### config.mk
export PLATFORM = ihp-sg13g2
export DESIGN_NAME = demux_seq_driver
export DESIGN_NICKNAME = d
export VERILOG_FILES = /design/src/rtl/demux_seq_pkg.sv /design/src/rtl/demux_seq_next_ch.sv /design/src/rtl/demux_seq_driver.sv
export SDC_FILE = /design/constraint.sdc
export NUM_CORES = 1
export LEC_CHECK = 0
export BUFFER_PORTS_ARGS = -buffer_cell sg13g2_buf_2
export CORE_MARGIN = 18
export CORE_UTILIZATION = 46
export CTS_BUF_LIST = sg13g2_buf_8
export DETAILED_ROUTE_END_ITERATION = 8
export MAX_ROUTING_LAYER = Metal4
export PLACE_DENSITY = 0.68
export SLEW_MARGIN = 30
export SYNTH_ARGS = -nofsm -noshare
export SYNTH_HDL_FRONTEND = slang
export SYNTH_HIERARCHICAL = 1
export SYNTH_SLANG_ARGS = --single-unit
### constraint.sdc
create_clock -name clk -period 1.75 [get_ports clk]
set_clock_uncertainty 0.2 [all_clocks]
set_input_delay 0 -clock clk [delete_from_list [all_inputs] [get_ports clk]]
set_output_delay 0 -clock clk [all_outputs]
set_load 0.01 [all_outputs]
### src/rtl/demux_seq_pkg.sv
// Shared constants and FSM state type for the demux sequence driver.
// Used by demux_seq_driver and demux_seq_next_ch.
package demux_seq_pkg;

  localparam int NUM_CH = 8;
  localparam int SEL_W  = 3;

  typedef enum logic [1:0] {
    ST_IDLE,
    ST_WAIT_BIT,
    ST_DWELL,
    ST_FINISH
  } state_t;

endpackage

### src/rtl/demux_seq_next_ch.sv
// Combinational search for the lowest set mask bit strictly above idx_i.
// found_o is low when no such bit exists.
module demux_seq_next_ch
  import demux_seq_pkg::*;
(
  input  logic [NUM_CH-1:0] mask_i,
  input  logic [SEL_W-1:0]  idx_i,
  output logic [SEL_W-1:0]  next_o,
  output logic              found_o
);

  logic [NUM_CH-1:0] above;

  genvar gi;
  generate
    for (gi = 0; gi < NUM_CH; gi++) begin : g_above
      assign above[gi] = mask_i[gi] && (SEL_W'(gi) > idx_i);
    end
  endgenerate

  // Descending scan so the last hit, i.e. the lowest candidate, wins.
  always_comb begin
    next_o  = '0;
    found_o = 1'b0;
    for (int i = NUM_CH - 1; i >= 0; i--) begin
      if (above[i]) begin
        next_o  = SEL_W'(i);
        found_o = 1'b1;
      end
    end
  end

endmodule

### src/rtl/demux_seq_driver.sv
// Sequences single din bits across the enabled channels of a downstream 1x8 demux.
// Optional macro DEMUX_SEQ_CONTINUOUS_EN: wrap sweeps until a start pulse requests stop.
module demux_seq_driver
  import demux_seq_pkg::*;
#(
  parameter int DWELL  = 4,
  parameter int NUM_CH = 8
) (
  input  logic              clk,
  input  logic              rst,
  input  logic              start,
  input  logic [NUM_CH-1:0] mask,
  input  logic              din,
  input  logic              din_valid,
  output logic              din_ready,
  output logic              in,
  output logic [SEL_W-1:0]  sel,
  output logic              out_valid,
  output logic              busy,
  output logic              done
);

  localparam logic [7:0] CNT_INIT = 8'(DWELL - 1);

  state_t            state_q, state_d;
  logic [NUM_CH-1:0] mask_q, mask_d;
  logic [SEL_W-1:0]  sel_q, sel_d;
  logic              in_q, in_d;
  logic              out_valid_q, out_valid_d;
  logic              busy_q, busy_d;
  logic              done_q, done_d;
  logic [7:0]        cnt_q, cnt_d;

  logic [NUM_CH-1:0] low_mask;
  logic [SEL_W-1:0]  low_above, low_ch, nxt_ch;
  logic              low_found, nxt_found, has_ch, stop_req;

  // One search finds the first channel (bit 0 checked directly), the other steps upward.
  assign low_mask = (state_q == ST_IDLE) ? mask : mask_q;
  assign low_ch   = low_mask[0] ? '0 : low_above;
  assign has_ch   = low_mask[0] | low_found;

  demux_seq_next_ch u_low (
    .mask_i  (low_mask),
    .idx_i   ('0),
    .next_o  (low_above),
    .found_o (low_found)
  );

  demux_seq_next_ch u_next (
    .mask_i  (mask_q),
    .idx_i   (sel_q),
    .next_o  (nxt_ch),
    .found_o (nxt_found)
  );

`ifdef DEMUX_SEQ_CONTINUOUS_EN
  logic stop_q, stop_d;
  assign stop_req = stop_q | start;
`else
  assign stop_req = 1'b0;
`endif

  always_comb begin
    state_d     = state_q;
    mask_d      = mask_q;
    sel_d       = sel_q;
    in_d        = in_q;
    out_valid_d = out_valid_q;
    busy_d      = busy_q;
    done_d      = 1'b0;
    cnt_d       = cnt_q;
`ifdef DEMUX_SEQ_CONTINUOUS_EN
    stop_d      = stop_q;
`endif
    case (state_q)
      ST_IDLE: begin
        if (start) begin
          if (has_ch) begin
            mask_d  = mask;
            sel_d   = low_ch;
            busy_d  = 1'b1;
            state_d = ST_WAIT_BIT;
          end else begin
            done_d  = 1'b1;
            state_d = ST_FINISH;
          end
        end
      end
      ST_WAIT_BIT: begin
        if (din_valid) begin
          in_d        = din;
          out_valid_d = 1'b1;
          cnt_d       = CNT_INIT;
          state_d     = ST_DWELL;
        end
      end
      ST_DWELL: begin
        if (cnt_q != 8'd0) begin
          cnt_d = cnt_q - 8'd1;
        end else begin
          out_valid_d = 1'b0;
          in_d        = 1'b0;
          if (stop_req) begin
            done_d  = 1'b1;
            state_d = ST_FINISH;
          end else if (nxt_found) begin
            sel_d   = nxt_ch;
            state_d = ST_WAIT_BIT;
          end else begin
`ifdef DEMUX_SEQ_CONTINUOUS_EN
            sel_d   = low_ch;
            done_d  = 1'b1;
            state_d = ST_WAIT_BIT;
`else
            done_d  = 1'b1;
            state_d = ST_FINISH;
`endif
          end
        end
      end
      ST_FINISH: begin
        busy_d  = 1'b0;
        state_d = ST_IDLE;
`ifdef DEMUX_SEQ_CONTINUOUS_EN
        stop_d  = 1'b0;
`endif
      end
      default: state_d = ST_IDLE;
    endcase
`ifdef DEMUX_SEQ_CONTINUOUS_EN
    if (start && (state_q == ST_WAIT_BIT || state_q == ST_DWELL)) begin
      stop_d = 1'b1;
    end
`endif
  end

  always_ff @(posedge clk or posedge rst) begin
    if (rst) begin
      state_q     <= ST_IDLE;
      mask_q      <= '0;
      sel_q       <= '0;
      in_q        <= 1'b0;
      out_valid_q <= 1'b0;
      busy_q      <= 1'b0;
      done_q      <= 1'b0;
      cnt_q       <= 8'd0;
`ifdef DEMUX_SEQ_CONTINUOUS_EN
      stop_q      <= 1'b0;
`endif
    end else begin
      state_q     <= state_d;
      mask_q      <= mask_d;
      sel_q       <= sel_d;
      in_q        <= in_d;
      out_valid_q <= out_valid_d;
      busy_q      <= busy_d;
      done_q      <= done_d;
      cnt_q       <= cnt_d;
`ifdef DEMUX_SEQ_CONTINUOUS_EN
      stop_q      <= stop_d;
`endif
    end
  end

  assign din_ready = (state_q == ST_WAIT_BIT);
  assign in        = in_q;
  assign sel       = sel_q;
  assign out_valid = out_valid_q;
  assign busy      = busy_q;
  assign done      = done_q;

endmodule

## Word level (Yosys, flattened, before mapping)

Cells that the tools add are included.

| word-level totals | value |
|---|---|
| bits of input ports | 13 |
| output and inout port bits | 8 |
| bits in registers | 25 |
| word-level logic and storage cells | 101 |

| operators by class | value |
|---|---|
| reductions and logical operators | 18 |
| muxes and demuxes | 57 |
| add/sub/neg operators | 1 |
| $lt $le $gt $ge | 7 |
| eq/ne operators | 9 |
| bitwise gates (word level) | 1 |

Operator list:

| operator | count |
|---|---|
| 2-to-1 mux 3 bit | 19 |
| 2-to-1 mux 8 bit | 3 |
| 2-to-1 mux 1 bit | 23 |
| case mux 8 bit (2 select lines) | 1 |
| AND reduction 3 bit | 5 |
| greater-than comparator 3 bit (first input constant) | 4 |
| 2-to-1 mux 2 bit | 5 |
| != test 2 bit (second input constant) | 5 |
| case mux 1 bit (2 select lines) | 4 |
| case mux 2 bit (4 select lines) | 1 |
| nonzero test 8 bit | 1 |
| subtractor 8 x 1 -> 8 bit (second input constant) | 1 |
| logical AND 1 bit | 7 |
| greater-than comparator 2 x 3 -> 1 bit (first input constant) | 2 |
| case mux 3 bit (2 select lines) | 1 |
| nonzero test 2 bit | 3 |
| AND reduction 5 bit | 1 |
| == test 2 bit (second input constant) | 2 |
| greater-than comparator 1 x 3 -> 1 bit (first input constant) | 1 |
| == test 2 x 1 -> 1 bit (second input constant) | 1 |
| logical NOT 2 bit | 1 |
| != test 2 x 1 -> 1 bit (second input constant) | 1 |
| bitwise OR 1 bit | 1 |

## Logic depth before layout (Yosys ltp)

Gate-level depths: netlist of the first run.

| logic depth | value |
|---|---|
| depth in word-level cells | 13 |
| mapped depth | 13 |
| gate-level depth less buffers | 10 |

## Cells and area by module

Netlist of the first run, hierarchy kept.

By module, submodules not included:

| module | instances | cells an instance | sequential area each (um2) | area each (um2) |
|---|---|---|---|---|
| demux_seq_driver | 1 | 137 | 1,224.7 | 2,491.0 |
| demux_seq_next_ch | 2 | 36 | 0.0 | 335.6 |

## Worst setup path after synthesis of the first run

OpenSTA, ideal clock, no wires.

| path | value |
|---|---|
| path kind | reg2reg |
| start | register state_q[1] |
| end | register sel_q[0], in the netlist sel[0] |
| cell stages (with the launch flop) | 13 |
| setup time | 118 ps |
| required time | 1,432 ps |
| clock period less this slack | 1,822 ps |
| arrival time | 1,503 ps |
| slack | -72 ps |
| path buffers | 3 |
| cells stage by stage | dfrbpq_1 > buf_8 > nor2_2 > buf_8 > mux2_1 > nor2b_1 > a221oi_1 > nand3b_1 > or2_1 > nand3_1 > buf_4 > o21ai_1 > mux2_1 |

| between the ends | value |
|---|---|
| elaborated cells between the ends (all ways) | 28 |
| classes of those cells | eq/ne: 5; mux: 19; bitwise: 1; reduce/logical: 3 |

RTL lines:

| what | RTL line | source |
|---|---|---|
| from (decl) | demux_seq_driver.sv:25 | `state_t state_q, state_d;` |
| from (signal assigned) | demux_seq_driver.sv:152 | `state_q <= state_d;` |
| logical NOT 2 bit | demux_seq_driver.sv:39 | `assign low_mask = (state_q == ST_IDLE) ? mask : mask_q;` |
| 2-to-1 mux 8 bit | demux_seq_driver.sv:39 |  |
| named net low_mask[5] | demux_seq_driver.sv:34 | `logic [NUM_CH-1:0] low_mask;` |
| 2-to-1 mux 1 bit (5 in a row) | demux_seq_next_ch.sv:26 | `if (above[i]) begin` |
| named net low_found | demux_seq_driver.sv:36 | `logic low_found, nxt_found, has_ch, stop_req;` |
| bitwise OR 1 bit | demux_seq_driver.sv:41 | `assign has_ch = low_mask[0] \| low_found;` |
| != test 2 bit (no source line) | -- |  |
| AND reduction 5 bit (no source line) | -- |  |
| to (signal assigned) | demux_seq_driver.sv:154 | `sel_q <= sel_d;` |
| to (decl) | demux_seq_driver.sv:27 | `logic [SEL_W-1:0] sel_q, sel_d;` |

The timed path passes the listed nets, and every way through them passes these cells. The select of a mux whose other input is x is not followed.
A chain may end at the register's enable or synchronous reset.

## Worst setup path after layout of the first run

| path | value |
|---|---|
| start | register state_q[1] |
| end | register sel_q[2], in the netlist sel[2] |

| between the ends | value |
|---|---|
| elaborated cells between the ends (all ways) | 28 |
| classes of those cells | eq/ne: 5; mux: 19; bitwise: 1; reduce/logical: 3 |

RTL lines:

| what | RTL line |
|---|---|
| logical NOT 2 bit | demux_seq_driver.sv:39 |
| 2-to-1 mux 8 bit | demux_seq_driver.sv:39 |
| named net low_mask[3] | demux_seq_driver.sv:34 |
| 2-to-1 mux 1 bit (3 in a row) | demux_seq_next_ch.sv:26 |
| named net low_found | demux_seq_driver.sv:36 |
| bitwise OR 1 bit | demux_seq_driver.sv:41 |
| != test 2 bit (no source line) | -- |
| AND reduction 5 bit (no source line) | -- |

The timed path passes the listed nets, and every way through them passes these cells. The select of a mux whose other input is x is not followed.

==> results of run 1 <==
-- metal layers --
layer | vias to the layer above | routed length [um] | GRT usage
Metal1 | 903 | - | -
Metal4 | 0 | 203 | 0
Metal2 | 747 | 3470 | 0.173
Metal5 | - | 0 | -
Metal3 | 54 | 2390 | 0.0849
-- metrics by stage --
step                      setup WS, ps  power [mW]  std cells  utilization  hold slack, ps
after floorplan                  -68.6        2.14        226            -           -92.7
after global placement           -15.2        2.46        267        0.552           -1.75
after detailed placement          -105        2.49        267        0.552          -0.772
after CTS                        -86.5        2.93        296        0.613            20.0
final                            -55.4        2.95        298        0.617            11.5
after global routing              -192        3.14        298        0.617            28.7
-- cells in the final DEF (no fill, tap or decap), types with 7 or more instances in the layout --
cell type,instances
buf_1,36
dfrbpq_1,24
mux2_1,21
o21ai_1,20
buf_2,20
tielo,19
nor2b_1,16
nand2_1,15
nor2_1,15
inv_1,14
nand2b_1,13
dlygate4sd3_1,12
a21oi_1,11
buf_8,7
-- power breakdown --
part	total [mW]	internal, mW	switching (mW)
clock	0.366	0.216	0.149
sequential	1.21	1.07	0.139
combinational	1.38	0.718	0.661
total	2.95	2.00	0.949
-- worst max-delay path, cell delays in order, from the launching register on --
cell and delay, ps:
dfrbpq_2 180, nor2_2 100, buf_8 110, mux2_1 180
o21ai_1 150, a21oi_2 100, nand3b_1 140, or2_1 140
nand3_1 90, o21ai_1 140, mux2_1 160
-- cell type report --
cell class / count / area (sq um) / area share
Timing Repair Buffer: 70 / 686 / 0.171
Inverter: 15 / 96.2 / 0.0239
Clock inverter: 3 / 16.3 / 0.00406
Clock buffer: 5 / 118 / 0.0293
Multi-Input combinational cell: 161 / 1740 / 0.433
Tie cell: 19 / 138 / 0.0343
Sequential cell: 25 / 1230 / 0.305
-- worst max path at each step --
stage	from	endpoint	slack, ps
after floorplan	state_q[1]$_DFFE_PP0P_	sel[0]$_DFFE_PP0P_	-70
after global placement	state_q[1]$_DFFE_PP0P_	sel[1]$_DFFE_PP0P_	-20
after detailed placement	state_q[1]$_DFFE_PP0P_	sel[2]$_DFFE_PP0P_	-100
after CTS	state_q[0]$_DFFE_PP0P_	sel[2]$_DFFE_PP0P_	-90
after global routing	state_q[1]$_DFFE_PP0P_	sel[0]$_DFFE_PP0P_	-190
final	state_q[1]$_DFFE_PP0P_	sel[2]$_DFFE_PP0P_	-60
-- state kept, by name, summed over array words and instances, names as in the netlist --
name and count:
cnt_q 8, mask_q 8, sel 3, state_q 2, busy 1, done 1
in 1, out_valid 1
-- timing repair --
action	CTS	global route
resized for setup	1	3
hold endpoints to repair	15	0
setup buffers	9	4
cloned	0	0
setup endpoints to repair	10	14
hold buffers	12	0
pin swaps	4	5
==> metrics.csv, run 1 <==
metric,value,unit
fmax,0.554,GHz
vias,1704,
timing.rr.start,state_q[1]$_DFFE_PP0P_,
portBuffers,20,
antenna_found_initial,0,
htree_num_levels,2,
dp_hpwl,4610,um
hold_viol,0,
num_rows,21,
fillCellCount,354,
worst-setup-path-type,flop to flop,
drv_fanout,0,
ys_warn_count,5,
status,"finished, violations left",
avgSynthCellArea,15.1,sq um
slew-limit-headroom,0.883,
die_h,119,um
syn_inst,208,
r2r-end,sel[2]$_DFFE_PP0P_,
cts_tree,done,
routedWlPerCell,20.4,um
dr.first_iter.drc_count,116,
reg2reg_depth,10,
area_delta_synth_final,27.9,%
min_period,1810,ps
drt-total-wl,6070,um
worstHoldPathType,input pin to async pin,
start_util,0.483,
cp.required,1580,ps
syn_area,0.00314,sq mm
worst-endpoint-arrival,1630,ps
slew_violations,0,
dieArea,0.0141,sq mm
end_kind,flop,
detail-route-antenna-nets,0,
final_nets,310,
cts_num_sinks,25,
grt_pass1_vias,1613,
gp_congestion,0.550,
core,0.00652,sq mm
rsz0062_at_grt,true,
setup.worst_path.start_class,flop,
die_w,119,um
drt_first_pass_iters,4,
grt_pass1_wl,9900,um
finalSetupViolCount,11,
p_per_area,735,mW/mm^2
irDropWorstVdd,4.64,mV
cts_buffer_depth,2,
drv.max_cap_violation_count,0,
grt_max_degree,9,
rrSetupSlack,-60,ps
cts.clk_slew.worst_paths,30,ps
viasPerCell,5.72,
finalSetupTns,-332,ps
post-route-drc-count,0,
fin_ws,-55.4,ps
numCtsBuffers,5,
stdcell_area,0.00402,sq mm
clock_latency,150,ps
drive_gt1_frac,0.141,
tap_cells,0,
crit_fanout,6,
placed_cell_area,0.00359,sq mm
finalCritPeriodShare,1.03,
grtUsageTotal,0.0859,
violations,setup timing,
worstMarginPinSlew,293,ps
antenna_cells,0,
io_pins,21,
grt_overflow_total,0,
p_leak,179,nW
root_buffer,buf_8,
Power figures use the tool's default switching activity.
==> inputs of run 2 (changes only) <==
--- a/config.mk
+++ b/config.mk
@@ -7,11 +7,11 @@
 export LEC_CHECK = 0
 export BUFFER_PORTS_ARGS = -buffer_cell sg13g2_buf_2
 export CORE_MARGIN = 18
-export CORE_UTILIZATION = 46
+export CORE_UTILIZATION = 44
 export CTS_BUF_LIST = sg13g2_buf_8
 export DETAILED_ROUTE_END_ITERATION = 8
 export MAX_ROUTING_LAYER = Metal4
-export PLACE_DENSITY = 0.68
+export PLACE_DENSITY = 0.66
 export SLEW_MARGIN = 30
 export SYNTH_ARGS = -nofsm -noshare
 export SYNTH_HDL_FRONTEND = slang
==> metrics.csv, run 2 (synthesis gave the netlist of run 1 again) <==
metric,value,unit,change
drt-total-wl,6000,um,-1.0%
worstMarginPinSlew,270,ps,-22.7 ps
min_period,1820,ps,+15.1 ps
viasPerCell,5.72,,about the same
portBuffers,20,,unchanged
drv_fanout,0,,unchanged
routedWlPerCell,20.5,um,+0.68%
die_w,121,um,+1.6%
violations,setup timing,,
rrSetupSlack,-70,ps,-20 ps
timing.rr.start,state_q[1]$_DFFE_PP0P_,,
p_total,2.90,mW,-2.0%
setup.worst_path.start_class,flop,,
tap_cells,0,,unchanged
grtUsageTotal,0.0828,,-0.00318
fmax,0.549,GHz,-0.83%
htree_num_levels,2,,unchanged
crit_path_start,state_q[1]$_DFFE_PP0P_,,
antenna_cells,0,,unchanged
cts_tree,done,,
status,"finished, violations left",,
min_path_cells,2,,
worst-endpoint-arrival,1650,ps,+20 ps
start_util,0.450,,-0.0325
grt_pass1_vias,1665,,+3.2%
clock_latency,140,ps,about the same
finalSetupViolCount,11,,unchanged
root_buffer,buf_8,,
numCtsBuffers,5,,unchanged
fin_worst_hold_slack,103,ps,+91.2 ps
slew-limit-headroom,0.892,,+0.00905
grt_pass1_wl,9660,um,-2.4%
post-route-drc-count,0,,unchanged
finalCritPeriodShare,1.04,,+0.00862
gp_congestion,0.533,,-3.0%
dp_hpwl,4500,um,-2.5%
io_pins,21,,unchanged
cts_buffer_depth,2,,unchanged
rsz0062_at_grt,true,,
grt_max_degree,9,,unchanged
layout_commonest_cell,buf_1,,
vias,1675,,-1.7%
dieArea,0.0145,sq mm,+3.2%
fin_ws,-70.4,ps,-15.1 ps
area_delta_synth_final,26.8,%,
drv.max_cap_violation_count,0,,unchanged
slew_violations,0,,unchanged
num_rows,22,,+4.8%
detail-route-antenna-nets,0,,unchanged
fin_cells,293,,-1.7%
drive_gt1_frac,0.160,,+0.0195
hold_end,cnt_q[7]$_DFFE_PP0P_,,
end_kind,flop,,
cts_num_sinks,25,,unchanged
worstHoldPathType,flop to flop,,
p_per_area,726,mW/mm^2,-1.1%
dr.first_iter.drc_count,103,,-11%
post-place-cells,266,,-0.37%
irDropWorstVdd,5.64,mV,+22%
drt_first_pass_iters,4,,unchanged
crit_fanout,7,,+1
antenna_found_initial,0,,unchanged
p_leak,210,nW,+17%
grt_overflow_total,0,,unchanged
final_nets,305,,-1.6%
worst-setup-path-type,flop to flop,,
r2r-end,mask_q[2]$_DFFE_PP0P_,,
min-delay-start,cnt_q[7]$_DFFE_PP0P_,,
cts.clk_slew.worst_paths,30,ps,about the same
layout_common_cells,"buf_1 (27), dfrbpq_1 (24), buf_2 (23)",,
reg2reg_depth,10,,unchanged
die_h,121,um,+1.6%
hold_viol,0,,unchanged
cp.required,1580,ps,about the same
core,0.00699,sq mm,+7.2%
==> run 2: changes by cell type in the layout (fill, tap and decap cells not counted) <==
| cell | change |
|---|---|
| buf_1 | -9 |
| buf_2 | +3 |
| buf_4 | +2 |
| buf_8 | -2 |
| dlygate4sd3_1 | +1 |
| inv_1 | -1 |
| inv_2 | +1 |
| nand2_1 | -1 |
| nand2_2 | +1 |
==> run 2: worst max-delay path by stage <==
stage | to | slack (ps) | cells after the start
after floorplan | sel[0]$_DFFE_PP0P_ | -70 | 12
after global placement | sel[2]$_DFFE_PP0P_ | 10 | 11
after detailed placement | mask_q[5]$_DFFE_PP0P_ | -50 | 11
after CTS | mask_q[2]$_DFFE_PP0P_ | -5 | 10
after global routing | sel[0]$_DFFE_PP0P_ | -160 | 12
final | mask_q[2]$_DFFE_PP0P_ | -70 | 10
==> run 2: cell type report <==
| class | count | area, sq um |
|---|---|---|
| clock buffers | 5 | 118 |
| clock inverters | 3 | 16.3 |
| fillers | 391 | 3000 |
| inverters | 15 | 98.0 |
| multi-input cells | 161 | 1740 |
| flip-flops and latches | 25 | 1230 |
| tie cells | 19 | 138 |
| repair buffers | 65 | 646 |
==> run 2: repair_timing <==
action / in CTS / in global routing
gates resized for setup: 3 / 5
setup buffers: 5 / 3
hold buffers: 13 / 0
pin swaps: 3 / 4
endpoints found under the hold margin: 19 / 0
setup endpoints to repair: 10 / 15
gates cloned: 0 / 0
==> run 2: where the power goes <==
group	internal (mW)	switching (mW)
Combinational	0.682	0.642
Sequential	1.07	0.141
Clock	0.216	0.144
==> run 2: per-layer routing <==
| metal | track usage | wire, um |
|---|---|---|
| Metal2 | 0.163 | 3340 |
| Metal3 | 0.0850 | 2380 |
| Metal4 | 0 | 281 |
| Metal5 | - | 0 |
==> run 2: critical path, stage by stage, from the launching register on <==
cell and delay [ps]:
dfrbpq_2 180, nor2_2 80, buf_2 110, mux2_1 200, o21ai_1 170, a21oi_2 100, nand3b_1 140, or2_1 150
nand3_1 70, buf_4 140, mux2_1 160
==> run 2: stage by stage <==
stage	setup slack [ps]	utilization	instance area (sq um)	TNS, ps
floorplan	-68.6	-	3270	-206
detailed placement	-50.3	0.510	3560	-436
global placement	13.6	0.510	3560	0
finish	-70.4	0.571	3990	-637
global route	-159	0.571	3990	-1760
CTS	-5.31	0.567	3960	-5.52
==> inputs of run 3 (changes only) <==
--- a/config.mk
+++ b/config.mk
@@ -6,12 +6,14 @@
 export NUM_CORES = 1
 export LEC_CHECK = 0
 export BUFFER_PORTS_ARGS = -buffer_cell sg13g2_buf_2
+export CELL_PAD_IN_SITES_DETAIL_PLACEMENT = 0
+export CELL_PAD_IN_SITES_GLOBAL_PLACEMENT = 1
 export CORE_MARGIN = 18
-export CORE_UTILIZATION = 44
+export CORE_UTILIZATION = 43
 export CTS_BUF_LIST = sg13g2_buf_8
 export DETAILED_ROUTE_END_ITERATION = 8
 export MAX_ROUTING_LAYER = Metal4
-export PLACE_DENSITY = 0.66
+export PLACE_DENSITY_LB_ADDON = 0.1
 export SLEW_MARGIN = 30
 export SYNTH_ARGS = -nofsm -noshare
 export SYNTH_HDL_FRONTEND = slang
==> metrics.csv, run 3 (synthesis gave the netlist of run 1 again) <==
metric,value,unit,change
finalSetupViolCount,8,,-3
drv_fanout,0,,unchanged
cts_buffer_depth,2,,unchanged
crit_chain,nor2_2 -> buf_8 -> mux2_1 -> nor2b_1 -> a221oi_1 -> nand3b_1 -> or2_1 -> nand3_1 -> buf_2 -> buf_8 -> mux2_1,,
antenna_found_initial,0,,unchanged
placed_cell_area,0.00355,sq mm,-0.25%
rsz0062_at_grt,true,,
layout_common_cells,"buf_1 (24), dfrbpq_1 (23), mux2_1 (21), buf_2 (21), o21ai_1 (20)",,
area_delta_synth_final,24.9,%,
numCtsBuffers,5,,unchanged
dieArea,0.0148,sq mm,+1.6%
worstMarginPinSlew,267,ps,-3.05 ps
layout_commonest_cell,buf_1,,
slew_violations,0,,unchanged
swShare,0.316,,-0.00355
p_per_area,726,mW/mm^2,about the same
reg2reg_depth,11,,+1
grt_max_degree,9,,unchanged
clkPwrFrac,0.126,,+0.002
drive_gt1_frac,0.154,,-0.00656
p_sw,0.902,mW,-2.6%
tap_cells,0,,unchanged
seq_power_share,0.423,,+0.005
cp.required,1570,ps,about the same
vias,1572,,-6.1%
die_h,122,um,+0.81%
setup.worst_path.start_class,flop,,
fin_ws,-28.6,ps,+41.8 ps
io_pins,21,,unchanged
htree_num_levels,2,,unchanged
p_leak,213,nW,+1.6%
drt_first_pass_iters,4,,unchanged
cts_num_sinks,25,,unchanged
routedWlPerCell,19.9,um,-3.0%
worstHoldPathType,input pin to async pin,,
die_w,122,um,+0.81%
antenna_cells,0,,unchanged
num_rows,22,,unchanged
intPower,1.95,mW,-0.99%
rrSetupSlack,-30,ps,+40 ps
min_period,1780,ps,-41.8 ps
fmax,0.562,GHz,+2.4%
detail-route-antenna-nets,0,,unchanged
core,0.00707,sq mm,+1.1%
stdcell_area,0.00393,sq mm,-1.5%
p_total,2.85,mW,-1.5%
worst-setup-path-type,flop to flop,,
status,"finished, violations left",,
clock_latency,140,ps,about the same
start_util,0.445,,-0.00509
cp_num_buf_inv,3,,+1
worst-endpoint-arrival,1600,ps,-50 ps
root_buffer,buf_8,,
place_ws,-22.3,ps,+28.0 ps
dr.first_iter.drc_count,88,,-15%
grt_pass1_wl,9090,um,-6.0%
critPathTopFamily,simple AND/OR/NAND/NOR gates,,
grt_overflow_total,0,,unchanged
cts.clk_slew.worst_paths,30,ps,about the same
drt-total-wl,5680,um,-5.3%
violations,setup timing,,
crit_fanout,8,,+1
grtUsageTotal,0.0764,,-0.00633
timing.rr.start,state_q[0]$_DFFE_PP0P_,,
gp_congestion,0.556,,+4.2%
viasPerCell,5.50,,-3.9%
pwr-share-comb,0.451,,-0.006
end_kind,flop,,
post-route-drc-count,0,,unchanged
crit_slowest_cell,a221oi_1,,
crit_path_start,state_q[0]$_DFFE_PP0P_,,
hold_viol,0,,unchanged
grt_pass1_vias,1598,,-4.0%
r2r-end,mask_q[3]$_DFFE_PP0P_,,
fin_cells,286,,-2.4%
max_stage_delay,190,ps,about the same
finalCritPeriodShare,1.02,,-0.0239
post-place-cells,261,,-1.9%
final_nets,298,,-2.3%
dp_hpwl,4410,um,-1.8%
cts_tree,done,,
portBuffers,20,,unchanged
irDropWorstVdd,8.02,mV,+42%
slew-limit-headroom,0.893,,+0.00122
drv.max_cap_violation_count,0,,unchanged
run 3: power by group through the flow:
stage,clock (mW),combinational (mW),sequential (mW)
global placement,0,1.25,1.21
CTS,0.363,1.27,1.20
finish,0.358,1.29,1.21
floorplan,0,0.945,1.19
global route,0.387,1.43,1.23
detailed placement,0,1.24,1.21
run 3: worst reg2reg max path: stages (launching register included):
cell      delay [ps]
dfrbpq_2         180
nor2_2            70
buf_8             90
mux2_1           170
nor2b_1           80
a221oi_1         190
nand3b_1         130
or2_1            140
nand3_1           70
buf_2             90
buf_8             80
mux2_1           160
run 3: area by class of cell:
| class | instances | area [sq um] |
|---|---|---|
| fill | 431 | 3140 |
| clock buffer | 5 | 118 |
| timing repair buffer | 58 | 591 |
| multi-input combinational | 161 | 1740 |
| inverter | 15 | 96.2 |
| tie | 19 | 138 |
| sequential | 25 | 1230 |
| clock inverter | 3 | 16.3 |
run 3: worst max-delay path by stage:
stage	cells after the start	end	slack, ps
global route	11	mask_q[7]$_DFFE_PP0P_	-100
detailed placement	11	sel[0]$_DFFE_PP0P_	-20
floorplan	12	sel[0]$_DFFE_PP0P_	-70
global placement	11	sel[1]$_DFFE_PP0P_	10
finish	11	mask_q[3]$_DFFE_PP0P_	-30
CTS	11	sel[0]$_DFFE_PP0P_	2
run 3: per-layer routing:
metal,global-route usage,vias to the layer above,wire (um)
Metal5,-,-,0
Metal1,-,882,-
Metal3,0.0858,14,2360
Metal2,0.141,676,3280
Metal4,0,0,46
run 3: per-stage QoR:
stage / TNS (ps) / util / hold WS [ps]
global route: -1180 / 0.556 / 50.2
CTS: 0 / 0.549 / 41.7
floorplan: -206 / - / -92.7
finish: -178 / 0.556 / 31.9
global placement: 0 / 0.503 / 2.78
detailed placement: -62.6 / 0.503 / 4.20
run 3: timing repair:
action / 4_1_cts / 5_1_grt
gates resized for setup: 1 / 4
hold buffers: 11 / 0
setup buffers: 1 / 5
setup endpoints to repair: 3 / 12
hold endpoints to repair: 14 / 0
pin swaps: 1 / 4
